$ cat src/rtl/uart_pkg.sv
// Shared UART definitions: FSM state encoding, data width and baud-timing helpers.
package uart_pkg;

  localparam int UART_DATA_W = 8;

  typedef enum logic [2:0] {
    IDLE,
    START,
    DATA,
    STOP,
    WAIT_IDLE
  } uart_state_e;

  function automatic int unsigned uart_bit_period(input int unsigned clk_freq,
                                                  input int unsigned baud_rate);
    return clk_freq / baud_rate;
  endfunction

  function automatic int unsigned uart_half_period(input int unsigned clk_freq,
                                                   input int unsigned baud_rate);
    return uart_bit_period(clk_freq, baud_rate) / 2;
  endfunction

endpackage

$ cat src/rtl/uart_rx_fifo.sv
// Small first-word-fall-through FIFO; a push into a full FIFO succeeds only if a pop
// happens in the same cycle, otherwise the byte is dropped and o_drop is raised.
module uart_rx_fifo #(
  parameter int unsigned WIDTH = 8,
  parameter int unsigned DEPTH = 4
) (
  input  logic             clk,
  input  logic             rst_n,
  input  logic             i_push,
  input  logic [WIDTH-1:0] i_data,
  input  logic             i_pop,
  output logic [WIDTH-1:0] o_data,
  output logic             o_valid,
  output logic             o_drop
);

  localparam int unsigned AW = (DEPTH > 1) ? $clog2(DEPTH) : 1;

  logic [WIDTH-1:0] r_mem [DEPTH];
  logic [AW:0]      r_wr_ptr, r_rd_ptr;
  logic             w_empty, w_full, w_pop, w_push;

  assign w_empty = (r_wr_ptr == r_rd_ptr);
  assign w_full  = (r_wr_ptr[AW] != r_rd_ptr[AW]) &&
                   (r_wr_ptr[AW-1:0] == r_rd_ptr[AW-1:0]);
  assign w_pop   = i_pop && !w_empty;
  assign w_push  = i_push && (!w_full || w_pop);

  always_ff @(posedge clk or negedge rst_n) begin
    if (!rst_n) begin
      r_wr_ptr <= '0;
      r_rd_ptr <= '0;
    end else begin
      if (w_push) r_wr_ptr <= r_wr_ptr + (AW+1)'(1);
      if (w_pop)  r_rd_ptr <= r_rd_ptr + (AW+1)'(1);
    end
  end

  always_ff @(posedge clk) begin
    if (w_push) r_mem[r_wr_ptr[AW-1:0]] <= i_data;
  end

  // Head is masked while empty so data_o reads 0 out of reset.
  assign o_data  = w_empty ? '0 : r_mem[r_rd_ptr[AW-1:0]];
  assign o_valid = !w_empty;
  assign o_drop  = i_push && !w_push;

endmodule

$ cat src/rtl/uart_rx.sv
// 8N1 UART receiver with mid-bit sampling and false-start rejection.
// Define UART_RX_FIFO_EN to buffer received bytes in a FIFO_DEPTH-entry FWFT FIFO.
module uart_rx
  import uart_pkg::*;
#(
  parameter int unsigned CLK_FREQ   = 100000000,
  parameter int unsigned BAUD_RATE  = 115200,
  parameter int unsigned FIFO_DEPTH = 4
) (
  input  logic                   clk,
  input  logic                   rst_n,
  input  logic                   rx_i,
  input  logic                   ready_i,
  output logic [UART_DATA_W-1:0] data_o,
  output logic                   valid_o,
  output logic                   frame_err_o,
  output logic                   overrun_o,
  output logic                   busy_o
);

  localparam int unsigned BIT_PERIOD = uart_bit_period(CLK_FREQ, BAUD_RATE);
  localparam int unsigned HALF       = uart_half_period(CLK_FREQ, BAUD_RATE);
  localparam logic [15:0] BP_LAST    = 16'(BIT_PERIOD - 1);
  localparam logic [15:0] HALF_LAST  = 16'(HALF - 1);

  if (BIT_PERIOD < 4 || BIT_PERIOD > 65535) begin : g_bad_period
    $error("uart_rx: BIT_PERIOD must be within 4..65535");
  end
  if (FIFO_DEPTH < 2 || (FIFO_DEPTH & (FIFO_DEPTH - 1)) != 0) begin : g_bad_depth
    $error("uart_rx: FIFO_DEPTH must be a power of two >= 2");
  end

  logic [1:0]             r_sync;
  logic                   w_rx_s;
  uart_state_e            r_state, w_next;
  logic [15:0]            r_cnt;
  logic [2:0]             r_bit_idx;
  logic [UART_DATA_W-1:0] r_shift;
  logic                   r_frame_err;
  logic                   w_tick, w_sample, w_deliver, w_ferr, w_busy;

  always_ff @(posedge clk or negedge rst_n) begin
    if (!rst_n) r_sync <= 2'b11;
    else        r_sync <= {r_sync[0], rx_i};
  end
  assign w_rx_s = r_sync[1];

  // START waits half a bit to land mid start-bit; later bits are a full period apart.
  always_comb begin
    w_tick = 1'b0;
    case (r_state)
      START:      w_tick = (r_cnt == HALF_LAST);
      DATA, STOP: w_tick = (r_cnt == BP_LAST);
      default:    w_tick = 1'b0;
    endcase
  end

  always_ff @(posedge clk or negedge rst_n) begin
    if (!rst_n) r_state <= IDLE;
    else        r_state <= w_next;
  end

  always_comb begin
    w_next = r_state;
    case (r_state)
      IDLE:      if (!w_rx_s) w_next = START;
      START:     if (w_tick) w_next = w_rx_s ? IDLE : DATA;
      DATA:      if (w_tick && r_bit_idx == 3'd7) w_next = STOP;
      STOP:      if (w_tick) w_next = w_rx_s ? IDLE : WAIT_IDLE;
      WAIT_IDLE: if (w_rx_s) w_next = IDLE;
      default:   w_next = IDLE;
    endcase
  end

  always_comb begin
    w_busy    = (r_state != IDLE);
    w_sample  = (r_state == DATA) && w_tick;
    w_deliver = (r_state == STOP) && w_tick && w_rx_s;
    w_ferr    = (r_state == STOP) && w_tick && !w_rx_s;
  end

  always_ff @(posedge clk or negedge rst_n) begin
    if (!rst_n) begin
      r_cnt       <= '0;
      r_bit_idx   <= '0;
      r_shift     <= '0;
      r_frame_err <= 1'b0;
    end else begin
      if (r_state == IDLE || r_state == WAIT_IDLE || w_tick) r_cnt <= '0;
      else                                                   r_cnt <= r_cnt + 16'd1;
      if (r_state != DATA) r_bit_idx <= '0;
      else if (w_tick)     r_bit_idx <= r_bit_idx + 3'd1;
      if (w_sample) r_shift <= {w_rx_s, r_shift[UART_DATA_W-1:1]};
      r_frame_err <= w_ferr;
    end
  end

  assign frame_err_o = r_frame_err;
  assign busy_o      = w_busy;

`ifdef UART_RX_FIFO_EN
  logic w_drop, r_overrun;

  uart_rx_fifo #(
    .WIDTH (UART_DATA_W),
    .DEPTH (FIFO_DEPTH)
  ) u_fifo (
    .clk     (clk),
    .rst_n   (rst_n),
    .i_push  (w_deliver),
    .i_data  (r_shift),
    .i_pop   (ready_i),
    .o_data  (data_o),
    .o_valid (valid_o),
    .o_drop  (w_drop)
  );

  always_ff @(posedge clk or negedge rst_n) begin
    if (!rst_n) r_overrun <= 1'b0;
    else        r_overrun <= w_drop;
  end
  assign overrun_o = r_overrun;
`else
  logic [UART_DATA_W-1:0] r_data;
  logic                   r_valid;
  logic                   w_unused_ready;

  always_ff @(posedge clk or negedge rst_n) begin
    if (!rst_n) begin
      r_data  <= '0;
      r_valid <= 1'b0;
    end else begin
      r_valid <= w_deliver;
      if (w_deliver) r_data <= r_shift;
    end
  end

  assign w_unused_ready = ready_i;
  assign data_o         = r_data;
  assign valid_o        = r_valid;
  assign overrun_o      = 1'b0;
`endif

endmodule

$ cat config.mk
export PLATFORM = asap7
export DESIGN_NAME = uart_rx
export DESIGN_NICKNAME = d
export VERILOG_FILES = /design/src/rtl/uart_pkg.sv /design/src/rtl/uart_rx_fifo.sv /design/src/rtl/uart_rx.sv
export SDC_FILE = /design/constraint.sdc
export NUM_CORES = 1
export LEC_CHECK = 0
export BUFFER_PORTS_ARGS = -buffer_cell BUFx3_ASAP7_75t_R
export CAP_MARGIN = 0
export CORE_MARGIN = 1
export CORE_UTILIZATION = 30
export CORNER = BC
export DETAILED_ROUTE_END_ITERATION = 10
export SKIP_LAST_GASP = 1
export SLEW_MARGIN = 0
export SYNTH_ARGS = -nofsm -noshare
export SYNTH_HDL_FRONTEND = slang
export SYNTH_SLANG_ARGS = --single-unit
$ cat constraint.sdc
# times in ps, capacitances in fF
create_clock -name clk -period 250 [get_ports clk]
set_input_delay 50 -clock clk [delete_from_list [all_inputs] [get_ports clk]]
set_output_delay 50 -clock clk [all_outputs]
set_load 1 [all_outputs]
$ cat asap7_excerpts/config.mk
# From asap7/config.mk (excerpt)
# The design's config.mk overrides what is set with ?=.
export DONT_USE_CELLS          = *x1p*_ASAP7* *xp*_ASAP7*
export DONT_USE_CELLS          += SDF* ICG*
export PLACE_DENSITY ?= 0.60
export MIN_ROUTING_LAYER       ?= M2
export MIN_CLK_ROUTING_LAYER   ?= M4
export MAX_ROUTING_LAYER       ?= M7
$ cat asap7_excerpts/tech.lef
# From asap7/lef/asap7_tech_1x_201209.lef (excerpt)
LAYER M1
  TYPE ROUTING ;
  DIRECTION VERTICAL ;
  PITCH 0.036 ;
  WIDTH 0.018 ;
END M1
LAYER M2
  TYPE ROUTING ;
  DIRECTION HORIZONTAL ;
  WIDTH 0.018 ;
  PITCH 0.045 0.036 ;
END M2
LAYER M3
  TYPE ROUTING ;
  DIRECTION VERTICAL ;
  PITCH 0.036 ;
  WIDTH 0.018 ;
END M3
LAYER M4
  TYPE ROUTING ;
  DIRECTION HORIZONTAL ;
  PITCH 0.048 ;
  WIDTH 0.024 ;
END M4
LAYER M5
  TYPE ROUTING ;
  DIRECTION VERTICAL ;
  PITCH 0.048 ;
  WIDTH 0.024 ;
END M5
LAYER M6
  TYPE ROUTING ;
  DIRECTION HORIZONTAL ;
  PITCH 0.064 ;
  WIDTH 0.032 ;
END M6
LAYER M7
  TYPE ROUTING ;
  DIRECTION VERTICAL ;
  PITCH 0.064 ;
  WIDTH 0.032 ;
  TYPE ROUTING ;
  DIRECTION VERTICAL ;
END M7
# From asap7/lef/asap7sc7p5t_28_R_1x_220121a.lef (excerpt)
SITE asap7sc7p5t
  CLASS CORE ;
  SIZE 0.054 BY 0.270 ;
END asap7sc7p5t
$ cat asap7_excerpts/setRC.tcl
# From asap7/setRC.tcl (excerpt)
# Resistance in kohm and capacitance in fF, per um of wire. Final timing uses extracted values instead.
set_layer_rc -layer M2 -resistance 4.62311E-02 -capacitance 1.84542E-01
set_layer_rc -layer M3 -resistance 3.63251E-02 -capacitance 1.53955E-01
set_layer_rc -layer M4 -resistance 2.03083E-02 -capacitance 1.89434E-01
set_layer_rc -layer M5 -resistance 1.93005E-02 -capacitance 1.71593E-01
set_layer_rc -layer M6 -resistance 1.18619E-02 -capacitance 1.76146E-01
set_layer_rc -layer M7 -resistance 1.25311E-02 -capacitance 1.47030E-01
set_wire_rc -signal -resistance 3.23151E-02 -capacitance 1.73323E-01
set_wire_rc -clock -resistance 5.13971E-02 -capacitance 1.44549E-01
$ cat asap7_excerpts/cells.lib
/* Excerpt of the cell library that the flow read, with its values unchanged. It holds, for a
   selection of cell families, the type with the most total area after synthesis of run 1. It also
   covers part of the worst setup path after synthesis of run 1. Delay tables are given for some
   arcs of that path. All files have the units and conditions of the first. Other cells, attributes
   and tables are omitted. */
/* asap7/lib/NLDM/asap7sc7p5t_AO_RVT_FF_nldm_211120.lib.gz */
library (asap7sc7p5t_AO_RVT_FF_nldm_211120) {
  delay_model : table_lookup;
  capacitive_load_unit (1,ff);
  leakage_power_unit : "1pW";
  time_unit : "1ps";
  voltage_unit : "1V";
  nom_temperature : 0;
  nom_voltage : 0.77;
  operating_conditions (PVT_0P77V_0C) {
    process : 1;
    temperature : 0;
    voltage : 0.77;
  }
  cell (AOI21x1_ASAP7_75t_R) {
    area : 0.11664;
    leakage_power () {
      value : 80.7926;
    }
    pin (Y) {
      direction : output;
      function : "(!A1 * !B) + (!A2 * !B)";
    }
    pin (A1) {
      direction : input;
      capacitance : 1.23979;
    }
    pin (A2) {
      direction : input;
      capacitance : 1.08977;
    }
    pin (B) {
      direction : input;
      capacitance : 1.24162;
    }
  }
}
/* asap7/lib/NLDM/asap7sc7p5t_OA_RVT_FF_nldm_211120.lib.gz */
library (asap7sc7p5t_OA_RVT_FF_nldm_211120) {
  cell (OA21x2_ASAP7_75t_R) {
    area : 0.10206;
    leakage_power () {
      value : 118.393;
    }
    pin (Y) {
      direction : output;
      function : "(A1 * B) + (A2 * B)";
    }
    pin (A1) {
      direction : input;
      capacitance : 0.618357;
    }
    pin (A2) {
      direction : input;
      capacitance : 0.64849;
    }
    pin (B) {
      direction : input;
      capacitance : 0.636321;
    }
  }
}
/* asap7/lib/NLDM/asap7sc7p5t_SIMPLE_RVT_FF_nldm_211120.lib.gz */
library (asap7sc7p5t_SIMPLE_RVT_FF_nldm_250407) {
  lu_table_template (delay_template_7x7) {
    variable_1 : input_net_transition;
    variable_2 : total_output_net_capacitance;
  }
  cell (AND3x1_ASAP7_75t_R) {
    area : 0.08748;
    cell_leakage_power : 64.4823;
    leakage_power () {
      value : 64.4823;
    }
    pin (Y) {
      direction : output;
      function : "(A * B * C)";
    }
    pin (A) {
      direction : input;
      capacitance : 0.653322;
    }
    pin (B) {
      direction : input;
      capacitance : 0.612447;
    }
    pin (C) {
      direction : input;
      capacitance : 0.645417;
    }
  }
  cell (NAND2x1_ASAP7_75t_R) {
    area : 0.08748;
    cell_leakage_power : 73.0228;
    leakage_power () {
      value : 73.0228;
    }
    pin (Y) {
      direction : output;
      function : "(!A) + (!B)";
      timing () {
        related_pin : "B";
        timing_sense : negative_unate;
        timing_type : combinational;
        cell_rise (delay_template_7x7) {
          index_1 ("5, 10, 20, 40, 80, 160, 320");
          index_2 ("0.72, 1.44, 2.88, 5.76, 11.52, 23.04, 46.08");
          values ( \
            "6.22961, 8.31209, 12.2772, 19.9626, 35.14, 65.3641, 125.764", \
            "7.80387, 9.91639, 13.8902, 21.6295, 36.8554, 67.1283, 127.512", \
            "10.0462, 12.84, 17.2648, 25.0184, 40.2995, 70.6058, 131.058", \
            "13.3297, 16.99, 22.7989, 31.8865, 47.2529, 77.6117, 138.115", \
            "18.2496, 23.0692, 30.6842, 42.7136, 61.0688, 91.7357, 152.261", \
            "25.8527, 32.0535, 42.1948, 58.0262, 82.2779, 119.461, 180.477", \
            "38.1517, 46.3585, 59.5284, 80.5217, 112.785, 161.697, 236.168" \
          );
        }
      }
    }
    pin (A) {
      direction : input;
      capacitance : 1.07898;
    }
    pin (B) {
      direction : input;
      capacitance : 1.08055;
    }
  }
  cell (OR4x1_ASAP7_75t_R) {
    area : 0.10206;
    pin (Y) {
      direction : output;
      function : "(A) + (B) + (C) + (D)";
      timing () {
        related_pin : "D";
        timing_sense : positive_unate;
        timing_type : combinational;
        cell_fall (delay_template_7x7) {
          index_1 ("5, 10, 20, 40, 80, 160, 320");
          index_2 ("0.72, 1.44, 2.88, 5.76, 11.52, 23.04, 46.08");
          values ( \
            "25.4774, 28.3551, 33.0621, 40.9857, 55.1036, 82.0395, 135.341", \
            "26.2724, 29.148, 33.85, 41.7729, 55.8902, 82.8226, 136.125", \
            "27.7786, 30.6621, 35.3639, 43.2724, 57.4055, 84.3501, 137.654", \
            "30.1552, 33.0999, 37.8695, 45.8455, 59.9948, 86.9274, 140.229", \
            "33.5614, 36.5843, 41.473, 49.6212, 63.9987, 91.0379, 144.367", \
            "39.403, 42.5948, 47.7187, 56.1561, 70.6351, 97.8213, 151.307", \
            "50.4451, 53.9127, 59.4377, 68.282, 83.3181, 110.779, 164.325" \
          );
        }
      }
    }
    pin (A) {
      direction : input;
      capacitance : 0.65693;
    }
    pin (B) {
      direction : input;
      capacitance : 0.613645;
    }
    pin (C) {
      direction : input;
      capacitance : 0.612334;
    }
    pin (D) {
      direction : input;
      capacitance : 0.630443;
    }
  }
}
/* asap7/lib/NLDM/asap7sc7p5t_SEQ_RVT_FF_nldm_220123.lib */
library (asap7sc7p5t_SEQ_RVT_FF_nldm_220123) {
  lu_table_template (delay_template_7x7) {
    variable_1 : input_net_transition;
    variable_2 : total_output_net_capacitance;
  }
  cell (DFFASRHQNx1_ASAP7_75t_R) {
    area : 0.37908;
    leakage_power () {
      value : 190.671;
    }
    pin (QN) {
      direction : output;
      function : "IQN";
      timing () {
        related_pin : "CLK";
        timing_sense : non_unate;
        timing_type : rising_edge;
        cell_fall (delay_template_7x7) {
          index_1 ("5, 10, 20, 40, 80, 160, 320");
          index_2 ("0.72, 1.44, 2.88, 5.76, 11.52, 23.04, 46.08");
          values ( \
            "36.5224, 40.4407, 46.7566, 56.3899, 71.9257, 99.6584, 153.253", \
            "38.0546, 41.9779, 48.2945, 57.9249, 73.4601, 101.169, 154.744", \
            "40.8568, 44.7739, 51.0991, 60.73, 76.2625, 103.966, 157.508", \
            "45.0069, 48.9207, 55.2367, 64.8754, 80.4174, 108.155, 161.747", \
            "50.5199, 54.4289, 60.7485, 70.3828, 85.9414, 113.695, 167.257", \
            "57.7569, 61.6462, 67.9493, 77.5765, 93.1119, 120.851, 174.49", \
            "66.8251, 70.6945, 76.9778, 86.5942, 102.135, 129.85, 183.41" \
          );
        }
      }
    }
    pin (CLK) {
      direction : input;
      capacitance : 0.503152;
    }
    pin (D) {
      direction : input;
      capacitance : 0.623429;
    }
    pin (RESETN) {
      direction : input;
      capacitance : 0.802909;
    }
    pin (SETN) {
      direction : input;
      capacitance : 1.16446;
    }
    ff (IQN,IQNN) {
      clear : "!SETN";
      clocked_on : "CLK";
      next_state : "!D";
      preset : "!RESETN";
    }
  }
}
# The excerpt's cells in the synthesized netlist of run 1
[synth_cells_by_type]
columns = ["cell_type", "n", "total_area_um2"]
rows = [
  ["DFFASRHQNx1", 42, 15.921],
  ["AND3x1", 26, 2.274],
  ["AOI21x1", 17, 1.983],
  ["NAND2x1", 19, 1.662],
  ["OA21x2", 10, 1.021],
  ["OR4x1", 7, 0.714],
  ["other types (23)", 68, 6.255],
  ["total", 189, 29.831],
]

# Worst setup path after synthesis of run 1, arc by arc
# No wires, ideal clock.
[synth_launch]
path_kind = "reg-to-reg"
launch_clock_arrival_ps = 0.0
[synth_arcs]
columns = ["cell_type", "arc", "edges", "input_slew_ps", "load_cap_fF", "cell_delay_ps", "out_arrival_ps"]
rows = [
  ["DFFASRHQNx1", "CLK to QN", "rise to fall", 0.0, 5.08, 52.6, 52.6],
  ["OR5x1", "D to Y", "fall to fall", 37.3, 4.14, 48.1, 100.7],
  ["OR4x2", "D to Y", "fall to fall", 28.8, 4.04, 40.4, 141.1],
  ["OR4x1", "D to Y", "fall to fall", 19.1, 1.68, 31.3, 172.4],
  ["NAND2x1", "B to Y", "fall to rise", 15.4, 0.65, 8.7, 181.2],
  ["AND3x2", "C to Y", "rise to rise", 13.6, 0.62, 20.4, 201.5],
]
[synth_path_end]
t_arrival_ps = 201.5
t_required_ps = 235.2
slack_ps = 33.7

==> results.ini, run 1 <==
[die]
die_h_um = 12.0
rows = 36
core_area_um2 = 96.6
initial_core_util_pct = 30.9
boundaryPins = 16
fp.dieW_um = 12.0
die_area_um2 = 143

[routing]
dr.pass1.iters = 2
num_vias = 1866
ant_nets = 0
wl_um = 478
drtIter0Drc = 48
vias_per_cell = 5.78
drt_drc_violations_left = 0
wire_per_inst_um = 1.48

[power_and_ir_drop]
peakVddDrop_v = 0.00216
power_density_nw_per_um2 = 8920
p_leak_nw = 16.0
power.total_w = 0.000318

[global_route]
grt_pass1_wl_um = 810
grt_max_degree = 43
grt_pass1_vias = 1734
overflow = 0
grt.total_usage_pct = 4.30

[finish]
final_nets = 254
syn_to_final_growth_pct = 19.4
antenna_cells = 0
drive_gt1_share_pct = 22.3

[worst_setup_path]
path_max_fanout = 6
start_kind = flop
required_ps = 278
worstPathArrival_ps = 260
critPathCaptureType = flop
critPathKind = reg2reg

[cts]
cts_hold_buffers = 0
clk_pin_slew_ps = 29
cts-root-buf = BUFx2
clockBufferDepth = 2
cts_setup_buffers = 0
cts_resized = 0
clk_latency_ps = 40
cts_buffers = 5
cts-htree-levels = 2
cts_sinks = 42
cts_tree = built

[sta]
clock.fmax_ghz = 4.30
setup_violations = 0
tightest_slew_ps = 96.7
period_share_pct = 93.0
fin_skew_ps = 4.25
setup_tns_ps = 0
rsz0062_at_grt = no
slew_violations = 0
fin_crit_ps = 232
hold_slack_ps = 4.78
final-hold-violation-count = 0
relSlewSlack_pct = 69.8

[synthesis]
avgSynthCellArea_um2 = 0.158
ys_ff_latch = 42
synthDistinctLibCells = 29
synthesis.area_um2 = 29.8
netlist_instances = 189
ys.warnings.count = 1
synth-seq-area-share_pct = 53.4

[place]
portBuffers = 13
gp_congestion = 0.525
hpwlAfterDp_um = 332

[run]
maxCapViolCount = 0

[run_status]
status = completed

[hold_path]
hold_path.class = in2reg

==> layout by cell type, fill, tap and decap left out <==
cell type and instances:
OR2x2 4, INVx4 1, NOR2x1 2, TIELOx1 1, INVx1 19, NAND2x1 19
AO32x1 1, OR4x2 1, BUFx8 1, AO221x1 1, XNOR2x1 1, OA21x2 10
OR5x1 5, AOI21x1 17, OA211x2 2, AOI211x1 2, AND2x4 2, BUFx12 1
DFFASRHQNx1 42, BUFx3 20, AND4x1 1, BUFx2 5, OR4x1 7, TIEHIx1 42
OR3x1 6, XNOR2x2 1, XOR2x2 1, AO211x2 1, AND3x2 1, AND2x2 5
OAI21x1 3, AND3x1 26
==> state kept, by name (all words and copies together) (netlist names) <==
signal,flops
r_cnt,16
data_o,8
r_shift,8
r_bit_idx,3
r_state,3
r_sync,2
frame_err_o,1
valid_o,1
==> path summary, 6_finish.rpt <==
check                      startpoint  depth (start not counted)          to  slack, ps
max                          r_cnt[1]                          5   r_cnt[11]         18
min                              rx_i                          1   r_sync[0]          5
max reg2reg                  r_cnt[1]                          5   r_cnt[11]         18
min reg2reg                 r_sync[0]                          1   r_sync[1]         29
max in group asynchronous       rst_n                          1   r_sync[0]        187
min in group asynchronous       rst_n                          1  r_shift[6]         19
==> report_power, final <==
| part | total (W) | internal, W | leakage (nW) | switching, W |
|---|---|---|---|---|
| Clock | 0.000160 | 0.0000749 | 0.663 | 0.0000852 |
| Combinational | 0.0000121 | 0.000000916 | 11.1 | 0.0000112 |
| Sequential | 0.000145 | 0.000145 | 4.30 | 0.000000701 |
| Total | 0.000318 | 0.000220 | 16.0 | 0.0000971 |
==> per-stage QoR <==
step | area (µm²) | std cells | utilization [%] | setup WS, ps
2_1_floorplan | 31.6 | 230 | - | 33.7
3_3_place_gp | 34.7 | 315 | 36.0 | 24.7
3_5_place_dp | 34.7 | 315 | 36.0 | 23.9
4_1_cts | 35.6 | 323 | 36.9 | 18.9
5_1_grt | 35.6 | 323 | 36.9 | 13.4
6_report | 35.6 | 323 | 36.9 | 17.6
==> cells by family (layout without fill, tap and decap cells) <==
kind of cell | after synthesis | count (layout) | synth area share, %
DFF | 42 | 42 | 53.4
other | 2 | 43 | 0.293
xor gates and xnor gates | 3 | 3 | 1.66
AOI/OAI and AO/OA | 37 | 37 | 14.9
and+or+nand+nor | 79 | 79 | 24.6
buffers and inverters | 26 | 47 | 5.23
==> cell type report <==
type | instances | area (µm²)
Tie cell | 43 | 1.88
Timing Repair Buffer | 20 | 1.75
Fill cell | 498 | 61.0
Multi-Input combinational cell | 119 | 12.3
Clock inverter | 1 | 0.0875
Clock buffer | 7 | 0.773
Inverter | 19 | 0.831
Tap cell | 72 | 2.10
Sequential cell | 42 | 15.9
==> synthesized netlist by cell type, drive strengths merged <==
master	n	area [µm²]
DFFASRHQN	42	15.9
AND3	27	2.38
INV	19	0.831
NAND2	19	1.66
AOI21	17	1.98
OA21	10	1.02
OR4	8	0.831
AND2	7	0.729
BUF	7	0.729
OR3	6	0.525
OR5	5	0.583
OR2	4	0.350
OAI21	3	0.350
AOI211	2	0.350
NOR2	2	0.175
OA211	2	0.233
XNOR2	2	0.335
AND4	1	0.102
AO211	1	0.233
AO221	1	0.146
AO32	1	0.117
TIEHI	1	0.0437
TIELO	1	0.0437
XOR2	1	0.160
==> critical path: stages, from the launching register on <==
cell         delay (ps)
DFFASRHQNx1          62
OR5x1                51
OR4x2                42
OR4x1                32
NAND2x1               9
AND3x2               21
==> layer usage <==
layer  global-route usage, %  vias to the layer above  wire, µm
M1                         -                      728         -
M3                      8.14                       56       228
M7                         0                        -         0
M5                      1.89                        0        16
M2                      10.0                     1069       210
M4                      1.09                       13        23
M6                         0                        0         0
(Power assumes the default switching activity.)
==> run 2, diff against run 1 <==
--- a/config.mk
+++ b/config.mk
@@ -8,7 +8,7 @@
 export BUFFER_PORTS_ARGS = -buffer_cell BUFx3_ASAP7_75t_R
 export CAP_MARGIN = 0
 export CORE_MARGIN = 1
-export CORE_UTILIZATION = 30
+export CORE_UTILIZATION = 39
 export CORNER = BC
 export DETAILED_ROUTE_END_ITERATION = 10
 export SKIP_LAST_GASP = 1
==> run 2 against run 1 <==
Effect of this change:
- sequential power about the same
- total power fell by 1.2%
- register-to-register slack about the same
- sequential cell count unchanged
- first-iteration DRC count is 15% lower
- largest power group unchanged
==> results.ini, run 2 (synthesis gave the netlist of run 1 again) <==
[routing]
wire_per_inst_um = 1.48  ; +0.19%
drtIter0Drc = 41  ; -15%
wl_um = 473  ; -1.0%
m3_length_um = 240  ; +5.3%
wl_m2_um = 195  ; -7.1%
m4_length_um = 25  ; +8.7%
vias_per_cell = 5.83  ; +0.93%
routed.top_layer = M5
drt_drc_violations_left = 0  ; unchanged
num_vias = 1860  ; -0.32%
dr.pass1.iters = 3  ; +1
ant_nets = 0  ; unchanged

[cts]
cts_hold_buffers = 0  ; unchanged
cts_buffers = 5  ; unchanged
cts-root-buf = BUFx2
cts-htree-levels = 2  ; unchanged
clk_pin_slew_ps = 28  ; about the same
cts_sinks = 42  ; unchanged
clk_latency_ps = 40  ; about the same
clockBufferDepth = 2  ; unchanged
cts_setup_buffers = 0  ; unchanged
cts_tree = built
cts_resized = 0  ; unchanged

[power_and_ir_drop]
power_density_nw_per_um2 = 8770  ; -1.6%
peakVddDrop_v = 0.00339  ; +57%
p_leak_nw = 16.7  ; +4.4%

[sta]
setup_violations = 0  ; unchanged
clock.fmax_ghz = 4.32  ; +0.33%
tightest_slew_ps = 98.5  ; +1.79 ps
fin_skew_ps = 4.26  ; +0.0131 ps
period_share_pct = 92.7  ; -0.31 points
final-hold-violation-count = 0  ; unchanged
hold_slack_ps = 5.39  ; +0.605 ps
fin_crit_ps = 232  ; -0.765 ps
relSlewSlack_pct = 69.2  ; -0.56 points
setup_tns_ps = 0  ; unchanged
rsz0062_at_grt = no
slew_violations = 0  ; unchanged

[worst_setup_path]
crit_chain = OR5x1 -> OR4x2 -> OR4x1 -> NAND2x1 -> AND3x2
start_kind = flop
path_max_fanout = 7  ; +1
critical_path_depth = 5  ; unchanged
required_ps = 277  ; about the same
slowest_delay_ps = 62  ; about the same
reg2reg_depth = 5  ; unchanged
crit_family = simple AND/OR/NAND/NOR gates
worstPathBufferInverterCount = 0  ; unchanged
r2r_slack_ps = 18  ; about the same
critPathCaptureType = flop
worstReg2RegStart = r_cnt[0]
critPathKind = reg2reg
cp-endpoint = r_cnt[11]
slowest_stage = DFFASRHQNx1
r2r-end = r_cnt[11]
worstPathArrival_ps = 259  ; about the same
worstSetupStartpoint = r_cnt[0]

[place]
portBuffers = 13  ; unchanged
placed_area_um2 = 34.9  ; +0.50%
hpwlAfterDp_um = 332  ; +0.21%
gp_congestion = 0.539  ; +2.5%

[global_route]
overflow = 0  ; unchanged
grt.total_usage_pct = 5.52  ; +1.2 points
grt_pass1_wl_um = 804  ; -0.74%
grt_max_degree = 43  ; unchanged
grt_pass1_vias = 1722  ; -0.69%

[run_status]
status = completed

[finish]
drive_gt1_share_pct = 23.5  ; +1.2 points
top_register = r_cnt
layout_common_cells = 42 x DFFASRHQNx1, 42 x TIEHIx1, 26 x AND3x1, 23 x BUFx3
n_fill_cell = 400  ; -20%
antenna_cells = 0  ; unchanged
largest_reg_flops = 16  ; unchanged
final_area_um2 = 35.8  ; +0.45%
syn_to_final_growth_pct = 19.9
final_nets = 258  ; +1.6%

[die]
core_area_um2 = 75.1  ; -22%
die_area_um2 = 115  ; -19%
boundaryPins = 16  ; unchanged
fp.dieW_um = 10.7  ; -10%
rows = 32  ; -11%
initial_core_util_pct = 39.7  ; +8.8 points
die_h_um = 10.7  ; -10%

[run]
maxCapViolCount = 0  ; unchanged

[hold_path]
hold_path.class = in2reg

==> run 2: changes by cell type in the layout (fill, tap and decap cells not counted) <==
cell / before / now
BUFx2: 5 / 6
INVx4: 1 / 0
BUFx3: 20 / 23
BUFx6f: 0 / 1
==> run 2: how the worst min path moves through the flow <==
| stage | startpoint | end | slack, ps | depth (start not counted) |
|---|---|---|---|---|
| CTS | rx_i | r_sync[0] | 4 | 1 |
| detailed placement | r_sync[0] | r_sync[1] | 32 | 1 |
| global route | rx_i | r_sync[0] | 2 | 1 |
| global placement | r_sync[0] | r_sync[1] | 31 | 1 |
| floorplan | rst_n | r_sync[0] | 24 | 0 |
| finish | rx_i | r_sync[0] | 5 | 1 |
==> run 2: per-layer routing <==
layer  up-vias  track usage (%)
M1         736                -
M2        1062             12.9
M3          50             11.0
M4          12             1.51
M5           0             1.71
M6           0                0
M7           -                0
==> run 2: report_power, final <==
group / leakage (nW) / switching [W] / internal (W)
logic: 11.8 / 0.0000112 / 0.000000916
registers: 4.30 / 0.000000712 / 0.000145
clock network: 0.641 / 0.0000792 / 0.0000772
total: 16.7 / 0.0000911 / 0.000223
==> run 2: per-stage QoR <==
stage                     setup slack, ps  power [W]  utilization [%]  instances
after floorplan                      33.7   0.000157                -        230
after global placement               25.2   0.000162             46.5        311
after detailed placement             24.4   0.000162             46.5        311
after CTS                            20.4   0.000318             47.6        319
after global routing                 13.7   0.000326             47.6        319
final                                18.4   0.000314             47.6        319
==> run 2: cell type report <==
type	instances	area, µm²	area share [%]
tie	43	1.88	5.26
tap	64	1.87	5.22
inverter	19	0.831	2.32
multi-input combinational	119	12.3	34.3
timing repair buffer	24	2.16	6.03
sequential	42	15.9	44.5
clock buffer	8	0.846	2.36
==> run 3, diff against run 2 <==
--- a/config.mk
+++ b/config.mk
@@ -11,6 +11,7 @@
 export CORE_UTILIZATION = 39
 export CORNER = BC
 export DETAILED_ROUTE_END_ITERATION = 10
+export REMOVE_ABC_BUFFERS = 1
 export SKIP_LAST_GASP = 1
 export SLEW_MARGIN = 0
 export SYNTH_ARGS = -nofsm -noshare
==> run 3 against run 2 <==
Effect of this change:
- final area is 1.3% lower
- total power is 9.2% lower
- clock skew is 0.25 ps lower
- wire length increased by 2.3%
- sequential cell count did not move
- fmax increased by 2.1%
- via count up 3.1%
- count of clock-buffer cells in the layout is 2 lower
- sequential share of layout area rose by 0.59 points
- largest power group is now registers
- highest routed layer unchanged
==> results.ini, run 3 (synthesis gave the netlist of run 1 again) <==
[place]
gp_congestion = 0.521  ; -3.3%
hpwlAfterDp_um = 342  ; +3.0%
portBuffers = 13  ; unchanged
placed_area_um2 = 34.7  ; -0.67%

[power_and_ir_drop]
peakVddDrop_v = 0.00229  ; -32%
p_leak_nw = 16.2  ; -3.5%
power_density_nw_per_um2 = 8070  ; -8.0%
p_seq_share_pct = 51.0  ; +4.7 points
p_int_w = 0.000193  ; -13%
power_frac_comb_pct = 4.3  ; +0.4 points
power_switching_w = 0.0000919  ; +0.87%
switching_share_pct = 32.3  ; +3.2 points
clockPowerShare_pct = 44.7  ; -5.1 points

[die]
boundaryPins = 16  ; unchanged
die_h_um = 10.7  ; unchanged
fp.dieW_um = 10.7  ; unchanged
die_area_um2 = 115  ; unchanged
rows = 32  ; unchanged
core_area_um2 = 75.1  ; unchanged
initial_core_util_pct = 39.7  ; unchanged

[global_route]
m3_usage_pct = 10.2  ; -0.77 points
grt_pass1_wl_um = 814  ; +1.2%
grt_pass1_vias = 1702  ; -1.2%
grt_busiest_layer = M2
use_m2_pct = 13.9  ; +1.1 points
grt.total_usage_pct = 5.63  ; +0.11 points
m4_usage_pct = 1.58  ; +0.072 points
grt_max_degree = 43  ; unchanged
overflow = 0  ; unchanged

[run_status]
status = completed

[cts]
clk_pin_slew_ps = 27  ; about the same
cts-htree-levels = 2  ; unchanged
clk_latency_ps = 40  ; about the same
clockBufferDepth = 2  ; unchanged
cts-root-buf = BUFx2
cts_setup_buffers = 0  ; unchanged
cts_resized = 0  ; unchanged
cts_buffers = 5  ; unchanged
cts_hold_buffers = 0  ; unchanged
cts_sinks = 42  ; unchanged
cts_tree = built

[worst_setup_path]
worstPathArrival_ps = 253  ; -6 ps
slowest_stage = DFFASRHQNx1
slowest_delay_ps = 62  ; about the same
start_kind = flop
required_ps = 276  ; about the same
critPathCaptureType = flop
reg2reg_depth = 6  ; +1
crit_chain = OR3x1 -> OR4x1 -> AOI211x1 -> BUFx3 -> NAND2x1 -> AOI21x1
path_max_fanout = 13  ; +6
critPathKind = reg2reg

[routing]
drt_drc_violations_left = 0  ; unchanged
ant_nets = 0  ; unchanged
drtIter0Drc = 55  ; +34%
dr.pass1.iters = 4  ; +1
wire_per_inst_um = 1.53  ; +3.3%
vias_per_cell = 6.07  ; +4.1%
num_vias = 1918  ; +3.1%
wl_um = 484  ; +2.3%

[finish]
n_fill_cell = 407  ; +1.8%
top_register = r_cnt
layout_common_cells = 42 x DFFASRHQNx1, 42 x TIEHIx1, 26 x AND3x1, 22 x BUFx3
final_util_pct = 47.0  ; -0.62 points
syn_to_final_growth_pct = 18.3
antenna_cells = 0  ; unchanged
drive_gt1_share_pct = 22.6  ; -0.91 points
largest_reg_flops = 16  ; unchanged
final_nets = 256  ; -0.78%
final_area_um2 = 35.3  ; -1.3%

[hold_path]
hold_depth = 1  ; unchanged
hold_path.class = in2reg

[sta]
fin_skew_ps = 4.01  ; -0.249 ps
setup_tns_ps = 0  ; unchanged
fin_crit_ps = 227  ; -4.71 ps
tightest_slew_ps = 95.7  ; -2.71 ps
setup_violations = 0  ; unchanged
rsz0062_at_grt = no
period_share_pct = 90.8  ; -1.9 points
slew_violations = 0  ; unchanged
relSlewSlack_pct = 70.1  ; +0.85 points
final-hold-violation-count = 0  ; unchanged
clock.fmax_ghz = 4.41  ; +2.1%

[run]
maxCapViolCount = 0  ; unchanged

## run 3: cell count changes in the layout (fill, tap and decap cells not counted), sizes merged
| cell | delta |
|---|---|
| BUF | -4 |
| INV | +1 |
## run 3: layout make-up
type	count	area, µm²	area share [%]
Clock buffer	6	0.539	1.53
Sequential cell	42	15.9	45.1
Multi-Input combinational cell	119	12.3	34.7
Inverter	19	0.831	2.35
Tie cell	43	1.88	5.33
Tap cell	64	1.87	5.29
Clock inverter	1	0.0729	0.207
Timing Repair Buffer	22	1.92	5.45
## run 3: through the flow
step	power (W)	instances	worst slack, ps	hold WS (ps)
after floorplan	0.000156	223	9.83	24.2
after global placement	0.000162	309	28.7	31.3
after detailed placement	0.000162	309	27.7	31.6
after CTS	0.000289	316	23.2	4.23
after global routing	0.000296	316	16.2	2.17
final	0.000285	316	23.1	5.42
## run 3: path summary, 6_finish.rpt
kind                            from    endpoint  slack [ps]
max                         r_cnt[1]  r_shift[5]          23
min                             rx_i   r_sync[0]           5
max reg2reg                 r_cnt[1]  r_shift[5]          23
min reg2reg                r_sync[0]   r_sync[1]          29
max in group asynchronous      rst_n   r_sync[0]         183
min in group asynchronous      rst_n  r_state[0]          20
## run 3: power by group through the flow
| stage | Sequential (W) | Combinational (W) | Clock, W |
|---|---|---|---|
| after global placement | 0.000150 | 0.0000121 | 0 |
| after CTS | 0.000145 | 0.0000121 | 0.000131 |
| after floorplan | 0.000150 | 0.00000616 | 0 |
| final | 0.000145 | 0.0000121 | 0.000127 |
| after detailed placement | 0.000150 | 0.0000121 | 0 |
| after global routing | 0.000145 | 0.0000133 | 0.000137 |
## run 3: worst max-delay path, delay by kind of cell, from the launching register on
family / cells / cell delay, ps
and+or+nand+nor: 3 / 88
AOI/OAI and AO/OA: 2 / 35
buffers and inverters: 1 / 26
DFF: 1 / 62
## run 3: layer usage
layer	vias to the layer above	part of all wire, %	routed length, µm
M1	731	-	-
M5	0	2.9	14
M2	1116	44	212
M6	0	0	0
M7	-	0	0
M4	14	5.2	25
M3	57	48	230
